<file path="config.mk">
export PLATFORM = ihp-sg13g2
export DESIGN_NAME = xor_frame_accumulator_flat
export DESIGN_NICKNAME = d
export VERILOG_FILES = /design/src/rtl/xor_frame_accumulator_if.sv /design/src/rtl/xor_frame_accumulator.sv /design/src/flat_wrapper.sv
export SDC_FILE = /design/constraint.sdc
export NUM_CORES = 1
export LEC_CHECK = 0
export BUFFER_PORTS_ARGS = -buffer_cell sg13g2_buf_2
export CAP_MARGIN = 0
export CORE_UTILIZATION = 40
export DETAILED_ROUTE_END_ITERATION = 10
export HOLD_SLACK_MARGIN = 0.02
export REMOVE_ABC_BUFFERS = 1
export SYNTH_ARGS = -nofsm -noshare
export SYNTH_HDL_FRONTEND = slang
export SYNTH_SLANG_ARGS = --single-unit
</file>
<file path="constraint.sdc">
create_clock -name clk -period 1.44 [get_ports clk]
set_input_delay 0.216 -clock clk [delete_from_list [all_inputs] [get_ports clk]]
set_output_delay 0.216 -clock clk [all_outputs]
set_load 0.03 [all_outputs]
</file>
<file path="src/rtl/xor_frame_accumulator_if.sv">
// Stream bundle for xor_frame_accumulator.
//   in_valid/in_ready/in_data/in_last : word input stream
//   out_valid/out_ready               : frame result handshake
//   out_word/out_parity/out_count     : frame result payload
// slave  : the accumulator side
// master : the producer/consumer side (testbench or surrounding logic)
interface xor_frame_accumulator_if #(
   parameter int WIDTH = 8,
   parameter int CW    = 3
);
   logic             in_valid;
   logic             in_ready;
   logic [WIDTH-1:0] in_data;
   logic             in_last;
   logic             out_valid;
   logic             out_ready;
   logic [WIDTH-1:0] out_word;
   logic             out_parity;
   logic [CW-1:0]    out_count;

   modport slave (
      input  in_valid, in_data, in_last, out_ready,
      output in_ready, out_valid, out_word, out_parity, out_count
   );

   modport master (
      output in_valid, in_data, in_last, out_ready,
      input  in_ready, out_valid, out_word, out_parity, out_count
   );
endinterface

</file>
<file path="src/rtl/xor_frame_accumulator.sv">
// XOR frame accumulator: folds up to FRAME_LEN words (or fewer, closed by
// in_last) into one XOR word plus its parity, and presents one result per
// frame on a valid/ready handshake.
// Ports:
//   clk       : clock, rising edge
//   rst_n     : synchronous active-low reset
//   bus       : stream bundle (slave modport), see xor_frame_accumulator_if
//   frame_cnt : frames emitted since reset, wraps modulo 2^CNT_W
//
// state | meaning
// ------+---------------------------------------------
// ACC   | collecting words, in_ready = 1
// HOLD  | result presented, waiting for out_ready
module xor_frame_accumulator #(
   parameter int WIDTH     = 8,
   parameter int FRAME_LEN = 4,
   parameter int CNT_W     = 16
) (
   input  logic                       clk,
   input  logic                       rst_n,
   xor_frame_accumulator_if.slave     bus,
   output logic [CNT_W-1:0]           frame_cnt
);
   localparam int CW = $clog2(FRAME_LEN + 1);

   typedef enum logic {ST_ACC = 1'b0, ST_HOLD = 1'b1} state_t;

   state_t           state_q, state_d;
   logic [WIDTH-1:0] acc_q, acc_d;
   logic [CW-1:0]    cnt_q, cnt_d;
   logic             out_valid_q, out_valid_d;
   logic [WIDTH-1:0] out_word_q, out_word_d;
   logic             out_parity_q, out_parity_d;
   logic [CW-1:0]    out_count_q, out_count_d;
   logic [CNT_W-1:0] frame_cnt_q, frame_cnt_d;

   logic [CW-1:0]    cnt_inc;
   logic [WIDTH-1:0] acc_nxt;

   always_ff @(posedge clk) begin
      if (!rst_n) begin
         state_q      <= ST_ACC;
         acc_q        <= '0;
         cnt_q        <= '0;
         out_valid_q  <= 1'b0;
         out_word_q   <= '0;
         out_parity_q <= 1'b0;
         out_count_q  <= '0;
         frame_cnt_q  <= '0;
      end else begin
         state_q      <= state_d;
         acc_q        <= acc_d;
         cnt_q        <= cnt_d;
         out_valid_q  <= out_valid_d;
         out_word_q   <= out_word_d;
         out_parity_q <= out_parity_d;
         out_count_q  <= out_count_d;
         frame_cnt_q  <= frame_cnt_d;
      end
   end

   always_comb begin
      state_d      = state_q;
      acc_d        = acc_q;
      cnt_d        = cnt_q;
      out_valid_d  = out_valid_q;
      out_word_d   = out_word_q;
      out_parity_d = out_parity_q;
      out_count_d  = out_count_q;
      frame_cnt_d  = frame_cnt_q;
      cnt_inc      = cnt_q + CW'(1);
      acc_nxt      = acc_q ^ bus.in_data;

      case (state_q)
         ST_ACC: begin
            // in_ready is 1 here, so in_valid alone marks a transfer
            if (bus.in_valid) begin
               if (cnt_inc == CW'(FRAME_LEN) || bus.in_last) begin
                  out_word_d   = acc_nxt;
                  out_parity_d = ^acc_nxt;
                  out_count_d  = cnt_inc;
                  out_valid_d  = 1'b1;
                  state_d      = ST_HOLD;
                  acc_d        = '0;
                  cnt_d        = '0;
               end else begin
                  acc_d = acc_nxt;
                  cnt_d = cnt_inc;
               end
            end
         end
         ST_HOLD: begin
            if (bus.out_ready) begin
               out_valid_d = 1'b0;
               frame_cnt_d = frame_cnt_q + CNT_W'(1);
               state_d     = ST_ACC;
            end
         end
      endcase
   end

   assign bus.in_ready   = (state_q == ST_ACC);
   assign bus.out_valid  = out_valid_q;
   assign bus.out_word   = out_word_q;
   assign bus.out_parity = out_parity_q;
   assign bus.out_count  = out_count_q;
   assign frame_cnt      = frame_cnt_q;
endmodule

</file>
<file path="src/flat_wrapper.sv">
// flat-port wrapper written by rule: the top's interface ports become plain ports
module xor_frame_accumulator_flat 
#(
   parameter int WIDTH     = 8,
   parameter int FRAME_LEN = 4,
   parameter int CNT_W     = 16
)
  (clk, rst_n, frame_cnt, bus_in_valid, bus_in_data, bus_in_last, bus_out_ready, bus_in_ready, bus_out_valid, bus_out_word, bus_out_parity, bus_out_count);
  xor_frame_accumulator_if #(.WIDTH(WIDTH), .CW(3)) bus_i ();
  input  logic clk;
  input  logic rst_n;
  output logic [CNT_W-1:0] frame_cnt;
  input wire logic [$bits(bus_i.in_valid)-1:0] bus_in_valid;
  input wire logic [$bits(bus_i.in_data)-1:0] bus_in_data;
  input wire logic [$bits(bus_i.in_last)-1:0] bus_in_last;
  input wire logic [$bits(bus_i.out_ready)-1:0] bus_out_ready;
  output wire logic [$bits(bus_i.in_ready)-1:0] bus_in_ready;
  output wire logic [$bits(bus_i.out_valid)-1:0] bus_out_valid;
  output wire logic [$bits(bus_i.out_word)-1:0] bus_out_word;
  output wire logic [$bits(bus_i.out_parity)-1:0] bus_out_parity;
  output wire logic [$bits(bus_i.out_count)-1:0] bus_out_count;
  assign bus_i.in_valid = bus_in_valid;
  assign bus_i.in_data = bus_in_data;
  assign bus_i.in_last = bus_in_last;
  assign bus_i.out_ready = bus_out_ready;
  assign bus_in_ready = bus_i.in_ready;
  assign bus_out_valid = bus_i.out_valid;
  assign bus_out_word = bus_i.out_word;
  assign bus_out_parity = bus_i.out_parity;
  assign bus_out_count = bus_i.out_count;
  xor_frame_accumulator #(.WIDTH(WIDTH), .FRAME_LEN(FRAME_LEN), .CNT_W(CNT_W)) u_core (.clk(clk), .rst_n(rst_n), .bus(bus_i), .frame_cnt(frame_cnt));
endmodule
</file>
* Word level (Yosys, flattened, before mapping) *
Cells that the tools add are included.

word-level totals
  register bits after elaboration = 41
  input port bits = 13
  output and inout bits = 30
  logic and storage cells = 32

operators by class
  add/subtract/negate cells = 2
  equal/unequal tests = 4
  muxes and demuxes = 10
  bitwise gates (word level) = 2
  reduce and logical (&&, ||, !) cells = 6

operators by type and width
  operator                                        number
  adder 16 x 1 -> 16 bit (second input constant)  1
  2-to-1 mux 8 bit                                1
  XOR reduction 8 bit                             1
  XOR 8 bit                                       1
  2-to-1 mux 1 bit                                6
  AND reduction 3 bit                             2
  != test 2 bit (second input constant)           2
  one-hot mux 1 bit (2 select lines)              2
  AND reduction 2 bit                             2
  adder 3 x 1 -> 3 bit (second input constant)    1
  == test 3 bit (second input constant)           1
  2-to-1 mux 3 bit                                1
  != test 2 x 1 -> 1 bit (second input constant)  1
  logical OR 1 bit                                1
  NOT 1 bit                                       1

* Logic depth before layout (Yosys ltp) *
Gate-level depths: netlist of run 1.

  depth in word-level cells = 6
  gate-level depth with buffers = 8
  mapped depth without buffers = 5

* Worst setup path before layout of run 1 *
OpenSTA, ideal clock, no wires.

  path kind = reg-to-reg
  from = register u_core.frame_cnt_q[1] (netlist: u_core.frame_cnt[1])
  to = register u_core.frame_cnt_q[10] (netlist: u_core.frame_cnt[10])
  library setup time = 0.117 ns
  arrival = 1.101 ns
  required time = 1.323 ns
  slack = 0.222 ns
  stages on the path, launching flop included = 6
  buffers on the path = 0
  period minus slack after synthesis = 1.218 ns
  cell sequence = dfrbpq_1 > nand4_1 > nor3_2 > nand4_1 > xnor2_1 > and2_1

between the ends
  longest elaborated chain between the ends = 1

ends and longest elaborated chain
  what                    line                         source
  start, declared         xor_frame_accumulator.sv:35  logic [CNT_W-1:0] frame_cnt_q, frame_cnt_d;
  start signal, assigned  xor_frame_accumulator.sv:58  frame_cnt_q <= frame_cnt_d;
  adder 16 x 1 -> 16 bit  xor_frame_accumulator.sv:95  frame_cnt_d = frame_cnt_q + CNT_W'(1);

No other way between the ends.
A chain may end at the register's enable or synchronous reset.

* Worst setup path after layout of run 1 *
  from = register u_core.frame_cnt_q[0] (netlist: u_core.frame_cnt[0])
  to = register u_core.frame_cnt_q[9] (netlist: u_core.frame_cnt[9])

Same word-level chain as after synthesis.

==> flow_summary_export.csv, run 1 <==
group,metric,value,unit
status,status,"finished clean",
placement,port_buffers,42,
global_route,grt_pass1_vias,1609,
synthesis,synthDistinctLibCells,23,
pwr,ir_drop,2.236,mV
hold_path,whs_path_depth,2,
synthesis,synth.area.top_cells,"dfrbpq_1, xnor2_1, and2_1",
cts,h-tree-depth,3,
floorplanning,die-area,0.01746,mm^2
worst_setup_path,crit_fanout,8,
synthesis,synth_top_area_share,53.20,%
routing,ant_nets,0,
routing,drc,0,
hold_path,min_path_type,"primary input to flip-flop",
routing,first_iter_violations,96,
global_route,overflow,0,
cells_and_area,layout-drive-gt1-share,16.72,%
global_route,grt_use_total,5.146,%
sta,fin_crit_sh,86.18,%
cts,holdBufCountCts,0,
floorplanning,coreArea,0.009117,mm^2
pwr,combPwrFrac,9.4,%
floorplanning,ios,43,
cts,clkTransAtPathRegs,0.05,ns
cells_and_area,final_nets,337,
cts,post_cts_resized,0,
sta,fmax,805.8,MHz
worst_setup_path,crit_required,1.56,ns
sta,setup_viol,0,
floorplanning,die_w,132.2,um
sta,slew_headroom,91.53,%
pwr,switchingPower,422.6,uW
cells_and_area,mostFrequentLayoutCell,"buf_2",
sta,period_needed,1.241,ns
sta,fin_hold_ws,0.1655,ns
placement,gp_congestion,0.4620,
synthesis,synth.yosys.seq_area_share,53.20,%
worst_setup_path,path_delay_family,"simple AND/OR/NAND/NOR gates",
sta,drv_fanout,0,
sta,fin_setup_tns,0,ns
cells_and_area,fill_cells,550,
floorplanning,taps,0,
routing,first_pass_iters,4,
worst_setup_path,critPathCaptureType,"flip-flop",
synthesis,yosysWarnings,1,
sta,rsz0062_at_grt,"false",
routing,wire_per_inst,18.77,um
pwr,p_per_area,500.8,mW/mm^2
cells_and_area,utilization,51.32,%
worst_setup_path,crit_slowest_cell,"dfrbpq_1",
pwr,p_clk_share,22.2,%
placement,dpl.hpwl,4837,um
cells_and_area,layout_common_cells,"buf_2, dfrbpq_1, tiehi",
global_route,grt_max_degree,9,
worst_setup_path,worstPathArrival,1.36,ns
cts,clk_path_buf_depth,2,
synthesis,synth_area,0.003776,mm^2
pwr,internal-power,1920,uW
worst_setup_path,start_kind,"flip-flop",
cts,clkSinkCount,41,
global_route,grt_antenna_before_repair,0,
floorplanning,die_h,132.2,um
worst_setup_path,cp_cell_sequence,"nand4_1 -> nor3_2 -> buf_1 -> and3_1 -> xor2_1 -> and2_1",
routing,vias_per_cell,4.839,
cells_and_area,areaGrowthSynthToFinish,23.93,%
synthesis,syn_area_per_cell,17.01,um^2
global_route,grt_first_pass_wirelength,9820,um
flow_run,maxCapViolCount,0,
worst_setup_path,crit_type,"flip-flop to flip-flop",
cts,cts_root_buf,"buf_4",
synthesis,ys.flop_type,"dfrbpq_1",
sta,worst_slew_pin_slew,0.2124,ns
cts,numCtsBuffers,9,
floorplanning,rows,25,
worst_setup_path,r2r_cells,6,
sta,hold_viol,0,
cells_and_area,diodes,0,
synthesis,synth_top_area_cell,"dfrbpq_1",
routing,vias,1592,
cts,cts_setup_buffers,0,
floorplanning,start_util,41.41,%
pwr,seqPwrFrac,68.4,%
routing,drt_wl_total,6174,um
pwr,p_sw_share,18.04,%
sta,drv_slew,0,
cts,cts_tree,"done",
worst_setup_path,slowest_delay,0.23,ns
worst_setup_path,critPathBufInv,1,
synthesis,synthCells,222,
cts,clk-insertion-delay-late,0.23,ns
worst_setup_path,cp_num_cells,6,
pwr,p_leak,0.2952,uW
synthesis,ys_ff_latch,41,
sta,skew,0.008382,ns
flip-flops by register name, indices dropped and copies added, names as in the netlist:
register and cells:
u_core.frame_cnt 16, u_core.acc_q 8, u_core.bus.out_word 8, u_core.bus.out_count 3, u_core.cnt_q 3, u_core.bus.out_parity 1, u_core.bus.out_valid 1, u_core.state_q 1
synth_stat cells (2+ instances only):
master / count
and4_1: 2
nand2_1: 8
nor3_1: 9
nor2_1: 12
a21oi_1: 25
buf_2: 3
o21ai_1: 10
and2_1: 27
nor2b_1: 13
dfrbpq_1: 41
nand3_1: 5
buf_1: 8
inv_1: 13
nand4_1: 5
xor2_1: 3
and3_1: 2
xnor2_1: 30
path summary, 6_finish.rpt:
kind	start	end	slack, ns
min reg2reg	u_core.cnt_q[2]	u_core.cnt_q[2]	0.30
min	rst_n	u_core.acc_q[2]	0.17
max reg2reg	u_core.frame_cnt[0]	u_core.frame_cnt[9]	0.20
max	u_core.frame_cnt[0]	u_core.frame_cnt[9]	0.20
per-stage QoR:
step           power (uW)  area, um^2  cells  setup slack, ns
3_3_place_gp         1840        4511    313           0.1375
6_report             2343        4679    329           0.1990
3_5_place_dp         1843        4511    313           0.1244
5_1_grt              2440        4679    329          0.07205
2_1_floorplan        1761        3981    251          0.07085
4_1_cts              2366        4679    329           0.1903
layer usage:
layer,vias to the layer above,track usage [%],wire [um]
Metal5,-,0,0
Metal3,6,7.434,2492
Metal2,661,13.99,3658
Metal4,0,0,23
Metal1,925,-,-
logic make-up after synthesis:
group / Yosys count / share of synthesized area (%)
AOI/OAI and AO/OA: 36 / 8.794
xor gates and xnor gates: 33 / 12.69
buffers and inverters: 24 / 4.133
DFF: 41 / 53.20
other: 1 / 0.1922
and+or+nand+nor: 87 / 21.00
layout make-up:
| class | instances | area (um^2) | area share [%] |
|---|---|---|---|
| clock buffers | 9 | 130.6 | 2.792 |
| clock inverters | 7 | 38.10 | 0.8143 |
| inverters | 13 | 70.76 | 1.512 |
| multi-input cells | 156 | 1604 | 34.28 |
| flip-flops and latches | 41 | 2009 | 42.92 |
| tie cells | 41 | 297.6 | 6.359 |
| repair buffers | 62 | 529.8 | 11.32 |
power groups by stage:
| stage | clock [uW] | combinational (uW) | sequential, uW |
|---|---|---|---|
| 4_1_cts | 543 | 221 | 1600 |
| 3_5_place_dp | 0 | 220 | 1620 |
| 3_3_place_gp | 0 | 218 | 1620 |
| 2_1_floorplan | 0 | 117 | 1640 |
| 5_1_grt | 590 | 247 | 1600 |
| 6_report | 521 | 220 | 1600 |
No activity file was read; power rests on OpenSTA's default activity.
==> inputs of run 2 (changes only) <==
Settings changed: ABC_AREA set to 1.
==> run 2 against run 1 <==
Net effect: worst setup slack worse by 0.098 ns; critical path type unchanged; sequential power hardly changed; largest power group unchanged; wire length is 3.1% lower; highest routed layer unchanged; critical endpoint is now u_core.frame_cnt[15]; clock power hardly changed; flip-flop and latch count stayed put.
==> flow_summary_export.csv, run 2 <==
group,metric,value,unit
synthesis,synthCells,211,
hold_path,whs_path_depth,3,
pwr,p_clk_share,22.5,%
cts,cts_tree,"done",
status,status,"finished clean",
synthesis,ys.flop_type,"dfrbpq_1",
sta,skew,0.003089,ns
global_route,grt_first_pass_wirelength,9784,um
placement,gp_congestion,0.4755,
sta,drv_slew,0,
routing,dr_wl_metal3,2648,um
cells_and_area,layout-drive-gt1-share,20.00,%
synthesis,synth.area.top_cells,"dfrbpq_1, nor2_1, nor3_1",
cells_and_area,diodes,0,
placement,dpl.cell_count,301,
cells_and_area,instances_no_fill,320,
sta,setup_viol,0,
synthesis,synth_top_area_cell,"dfrbpq_1",
sta,worst_slew_pin_slew,0.3694,ns
routing,vias_per_cell,4.766,
routing,ant_nets,0,
sta,hold_viol,0,
floorplanning,die_h,128.6,um
worst_setup_path,worstPathArrival,1.45,ns
pwr,seqPwrFrac,69.1,%
routing,first_pass_iters,4,
cts,clk-insertion-delay-late,0.23,ns
placement,dpl.hpwl,4677,um
cells_and_area,largest_reg_flops,16,
pwr,combPwrFrac,8.3,%
worst_setup_path,r2r_slack,0.10,ns
cts,clkSinkCount,41,
routing,wire_per_inst,18.69,um
hold_path,min_path_type,"primary input to flip-flop",
global_route,overflow,0,
synthesis,yosysWarnings,1,
global_route,grt_use_total,5.489,%
cells_and_area,mostFrequentLayoutCell,"buf_2",
synthesis,yosysMostFrequentCell,"dfrbpq_1",
cts,clkTransAtPathRegs,0.05,ns
pwr,p_per_area,523.8,mW/mm^2
cts,numCtsBuffers,9,
pwr,p_leak,0.2642,uW
cts,h-tree-depth,3,
pwr,p_sw_share,17.86,%
pwr,switchingPower,414.8,uW
floorplanning,taps,0,
cells_and_area,layout_common_cells,"buf_2, tiehi, dfrbpq_1",
synthesis,synth_commonest_cells,"dfrbpq_1, nor2_1, inv_1",
routing,wl_metal4,26,um
floorplanning,coreArea,0.008448,mm^2
routing,first_iter_violations,47,
synthesis,synth.yosys.seq_area_share,57.33,%
routing,drt_wl_total,5982,um
worst_setup_path,crit_required,1.55,ns
placement,port_buffers,42,
sta,fin_crit_sh,92.97,%
worst_setup_path,r2r_end,"u_core.frame_cnt[15]",
flow_run,maxCapViolCount,0,
worst_setup_path,start_kind,"flip-flop",
hold_path,hp-start,"rst_n",
cells_and_area,final_nets,328,
synthesis,synthDistinctLibCells,20,
sta,fin_hold_ws,0.1752,ns
floorplanning,ios,43,
cts,holdBufCountCts,0,
floorplanning,die_w,128.6,um
worst_setup_path,critPathCaptureType,"flip-flop",
floorplanning,die-area,0.01654,mm^2
pwr,ir_drop,3.963,mV
synthesis,ys_ff_latch,41,
global_route,grt_max_degree,9,
placement,dpl_cell_area,0.004237,mm^2
worst_setup_path,r2r_cells,10,
hold_path,holdPathEnd,"u_core.bus.out_count[2]",
routing,vias,1525,
cts,clk_path_buf_depth,2,
pwr,internal-power,1907,uW
synthesis,synth_top_area_share,57.33,%
worst_setup_path,crit_type,"flip-flop to flip-flop",
routing,metal2_length,3307,um
synthesis,synth_area,0.003504,mm^2
cells_and_area,fin_area,0.004433,mm^2
global_route,grt_antenna_before_repair,0,
sta,period_needed,1.339,ns
sta,fmax,746.9,MHz
worst_setup_path,reg2reg_from,"u_core.frame_cnt[1]",
global_route,grt_pass1_vias,1594,
synthesis,syn_area_per_cell,16.60,um^2
cts,cts_root_buf,"buf_4",
floorplanning,start_util,41.47,%
sta,drv_fanout,0,
floorplanning,rows,24,
sta,fin_setup_tns,0,ns
sta,slew_headroom,85.27,%
cells_and_area,areaGrowthSynthToFinish,26.51,%
worst_setup_path,crit_fanout,4,
routing,drc,0,
[run 2: changes by cell type after synthesis, moves of 6 or more]
cell / change
and2_1: -27
nor2_1: +23
xnor2_1: -22
inv_1: +15
nor3_1: +10
a21oi_1: -9
nor2b_1: -9
a22oi_1: +8
xor2_1: +6
[run 2: how the worst max path moves through the flow]
| stage | endpoint | from | slack, ns |
|---|---|---|---|
| floorplan | u_core.bus.out_word[6] | u_core.state_q | -0.16 |
| global placement | u_core.frame_cnt[15] | bus_out_ready | 0.1 |
| CTS | u_core.frame_cnt[15] | u_core.frame_cnt[0] | 0.06 |
| global route | u_core.frame_cnt[15] | u_core.frame_cnt[1] | -0.04 |
| detailed placement | u_core.frame_cnt[15] | bus_out_ready | 0.06 |
| finish | u_core.frame_cnt[15] | u_core.frame_cnt[1] | 0.10 |
[run 2: timing repair]
action,CTS,global route
setup buffers,0,3
gates resized for setup,0,2
setup endpoints to repair,0,3
endpoints found under the hold margin,0,0
[run 2: critical path: stages (launching register included)]
cell,delay [ns]
dfrbpq_2,0.20
nand2_2,0.07
nor3_2,0.13
nand4_1,0.10
buf_2,0.11
nor3_2,0.08
nand4_1,0.15
nor3_2,0.18
nand2_2,0.08
nand2b_2,0.03
nor2b_2,0.09
[run 2: routing by layer]
metal   global-route usage, %  vias to the layer above  share of wire [%]
Metal1                      -                      889                  -
Metal4                      0                        0               0.43
Metal3                  8.457                       14                 44
Metal5                      0                        -                  0
Metal2                  14.17                      622                 55
[run 2: stage by stage]
step                      setup slack (ns)  util [%]  power [uW]
after floorplan                    -0.1602         -        1750
after global placement             0.09730     50.15        1818
after detailed placement           0.06092     50.15        1821
after CTS                          0.06437     52.15        2345
after global routing              -0.03938     52.47        2422
final                               0.1012     52.47        2322
[run 2: final cells by class]
type                       instances  area [um^2]
multi-input combinational        135         1292
timing repair buffer              59        509.8
sequential                        41         2012
fill                             510         4015
tie                               41        297.6
clock inverter                     7        38.10
inverter                          28        152.4
clock buffer                       9        130.6
[run 2: cells by family after synthesis]
| kind of cell | synth area share (%) |
|---|---|
| AO/OA/AOI/OAI | 9.728 |
| XOR/XNOR | 7.044 |
| buffers and inverters | 5.593 |
| flip-flops | 57.33 |
| other | 0.2072 |
| AND/OR/NAND/NOR | 20.09 |
[run 2: power groups by stage]
stage | clock, uW | combinational (uW) | sequential, uW
final | 523 | 194 | 1600
after floorplan | 0 | 104 | 1650
after CTS | 544 | 196 | 1600
after global placement | 0 | 193 | 1620
after detailed placement | 0 | 195 | 1630
after global routing | 600 | 217 | 1610
==> inputs of run 3 (changes only) <==
Settings changed: CORE_MARGIN set to 17.
==> run 3 against run 2 <==
Net effect: global-route usage increased by 0.29 points; register-to-register slack got worse by 0.06 ns; combinational power about the same; sequential share of layout area increased by 0.36 points; power about the same; clock skew increased by 0.0017 ns; cell area decreased by 0.70%; wire length increased by 5.4%; critical path depth unchanged; worst setup slack got worse by 0.063 ns; critical path type unchanged.
==> flow_summary_export.csv, run 3 (same netlist as run 2, synthesis figures left out) <==
group,metric,value,unit
sta,setup_viol,0,
worst_setup_path,start_kind,"flip-flop",
cells_and_area,layout_common_cells,"buf_2, tiehi, dfrbpq_1",
flow_run,maxCapViolCount,0,
sta,skew,0.004776,ns
cts,cts_tree,"done",
global_route,grt_antenna_before_repair,0,
sta,drv_fanout,0,
cells_and_area,largest_reg_flops,16,
sta,fin_crit_sh,97.33,%
worst_setup_path,worstPathArrival,1.51,ns
cells_and_area,final_nets,324,
worst_setup_path,crit_fanout,4,
pwr,total_power,2323,uW
global_route,grt_pass1_vias,1578,
routing,wire_per_inst,19.95,um
global_route,overflow,0,
worst_setup_path,cpMostUsedCell,"nor3_2",
hold_path,whs_path_depth,3,
worst_setup_path,critPathCaptureType,"flip-flop",
cts,clk-insertion-delay-late,0.23,ns
cts,cts_root_buf,"buf_4",
pwr,ir_drop,2.840,mV
cts,numCtsBuffers,9,
routing,vias_per_cell,4.899,
hold_path,hp-start,"rst_n",
routing,first_pass_iters,4,
worst_setup_path,r2r_end,"u_core.frame_cnt[15]",
floorplanning,die-area,0.01628,mm^2
worst_setup_path,crit_required,1.55,ns
worst_setup_path,r2r_slack,0.04,ns
sta,layout_setup_ws,0.03846,ns
sta,worst_slew_pin_slew,0.3304,ns
worst_setup_path,critPathBufInv,1,
placement,dpl.cell_count,299,
sta,fin_setup_tns,0,ns
cells_and_area,diodes,0,
routing,first_iter_violations,68,
hold_path,min_path_type,"primary input to flip-flop",
floorplanning,die_w,127.6,um
floorplanning,rows,24,
sta,hold_viol,0,
floorplanning,coreArea,0.008448,mm^2
worst_setup_path,slowest_delay,0.21,ns
cells_and_area,regArea,0.002014,mm^2
sta,period_needed,1.402,ns
worst_setup_path,path_delay_family,"simple AND/OR/NAND/NOR gates",
cells_and_area,mostFrequentLayoutCell,"buf_2",
cells_and_area,layout-drive-gt1-share,19.94,%
sta,rsz0062_at_grt,"true",
worst_setup_path,crit_type,"flip-flop to flip-flop",
pwr,p_leak,0.2641,uW
hold_path,holdPathEnd,"u_core.bus.out_word[6]",
cts,h-tree-depth,3,
floorplanning,die_h,127.6,um
routing,vias,1548,
global_route,grt_use_total,5.776,%
pwr,p_per_area,527.8,mW/mm^2
global_route,grt_first_pass_wirelength,10020,um
placement,port_buffers,42,
cells_and_area,fill_cells,505,
sta,slew_headroom,86.82,%
worst_setup_path,reg2reg_from,"u_core.frame_cnt[0]",
cts,clk_path_buf_depth,2,
sta,drv_slew,0,
placement,gp_congestion,0.4751,
cells_and_area,areaGrowthSynthToFinish,25.63,%
worst_setup_path,cp_cell_sequence,"nand2_2 -> nor3_2 -> nand4_1 -> buf_2 -> nor3_2 -> nand4_1 -> nor3_2 -> nand2_2 -> nand2b_2 -> nor2b_2",
worst_setup_path,crit_slowest_cell,"dfrbpq_2",
cells_and_area,instances_no_fill,316,
cts,holdBufCountCts,0,
routing,drc,0,
placement,pre_cts_ws,0.05406,ns
cells_and_area,multi_input_area,0.001292,mm^2
status,status,"finished clean",
sta,fmax,713.5,MHz
floorplanning,taps,0,
routing,ant_nets,0,
placement,dpl.hpwl,4872,um
floorplanning,ios,43,
floorplanning,start_util,41.47,%
global_route,grt_max_degree,9,
worst_setup_path,r2r_cells,10,
routing,drt_wl_total,6303,um
cts,clkSinkCount,41,
cts,clkTransAtPathRegs,0.05,ns
run 3: changes by cell type in the layout (fill, tap and decap cells not counted), sizes merged:
cell and delta:
buf -4
run 3: timing repair:
action / 4_1_cts / 5_1_grt
setup buffers: 0 / 1
gates resized for setup: 0 / 3
setup endpoints to repair: 0 / 5
run 3: cell type report:
cell class / count / share of cell area (%)
Multi-Input combinational cell: 135 / 29.35
Tie cell: 41 / 6.760
Clock inverter: 7 / 0.8656
Inverter: 28 / 3.463
Timing Repair Buffer: 55 / 10.84
Sequential cell: 41 / 45.75
Clock buffer: 9 / 2.968
run 3: worst register-to-register path: cells and delay by family (launching register included):
kind                   cells  stage delay, ns
buffers and inverters      1            0.13
flip-flops                 1            0.21
AND/OR/NAND/NOR            9            0.97
run 3: stage by stage:
| step | utilization [%] | hold slack [ns] | area [um^2] |
|---|---|---|---|
| after floorplan | - | 0.2775 | 3750 |
| after global placement | 49.94 | 0.2897 | 4218 |
| after detailed placement | 49.94 | 0.2995 | 4218 |
| after CTS | 51.93 | 0.1877 | 4387 |
| after global routing | 52.10 | 0.1729 | 4402 |
| final | 52.10 | 0.1991 | 4402 |
run 3: routing by layer:
layer / routed length, um / vias to the layer above / share of wire [%] / GRT usage (%)
Metal5: 0 / - / 0 / 0
Metal3: 2672 / 12 / 42 / 8.541
Metal2: 3542 / 651 / 56 / 15.38
Metal4: 89 / 0 / 1.4 / 0
Metal1: - / 885 / - / -
run 3: report_power, final:
part           total [uW]  switching, uW  internal, uW
Clock                 524            279           244
Sequential           1600           16.8          1590
Combinational         195            122          73.0
run 3: how the worst max path moves through the flow:
stage                        startpoint                     end  slack [ns]  cells after the start
floorplan                u_core.state_q  u_core.bus.out_word[6]       -0.16                      6
global placement          bus_out_ready    u_core.frame_cnt[15]        0.10                     10
detailed placement        bus_out_ready    u_core.frame_cnt[15]        0.05                     10
CTS                 u_core.frame_cnt[0]    u_core.frame_cnt[15]        0.05                      9
global route        u_core.frame_cnt[0]    u_core.frame_cnt[15]       -0.08                     10
finish              u_core.frame_cnt[0]    u_core.frame_cnt[15]        0.04                     10
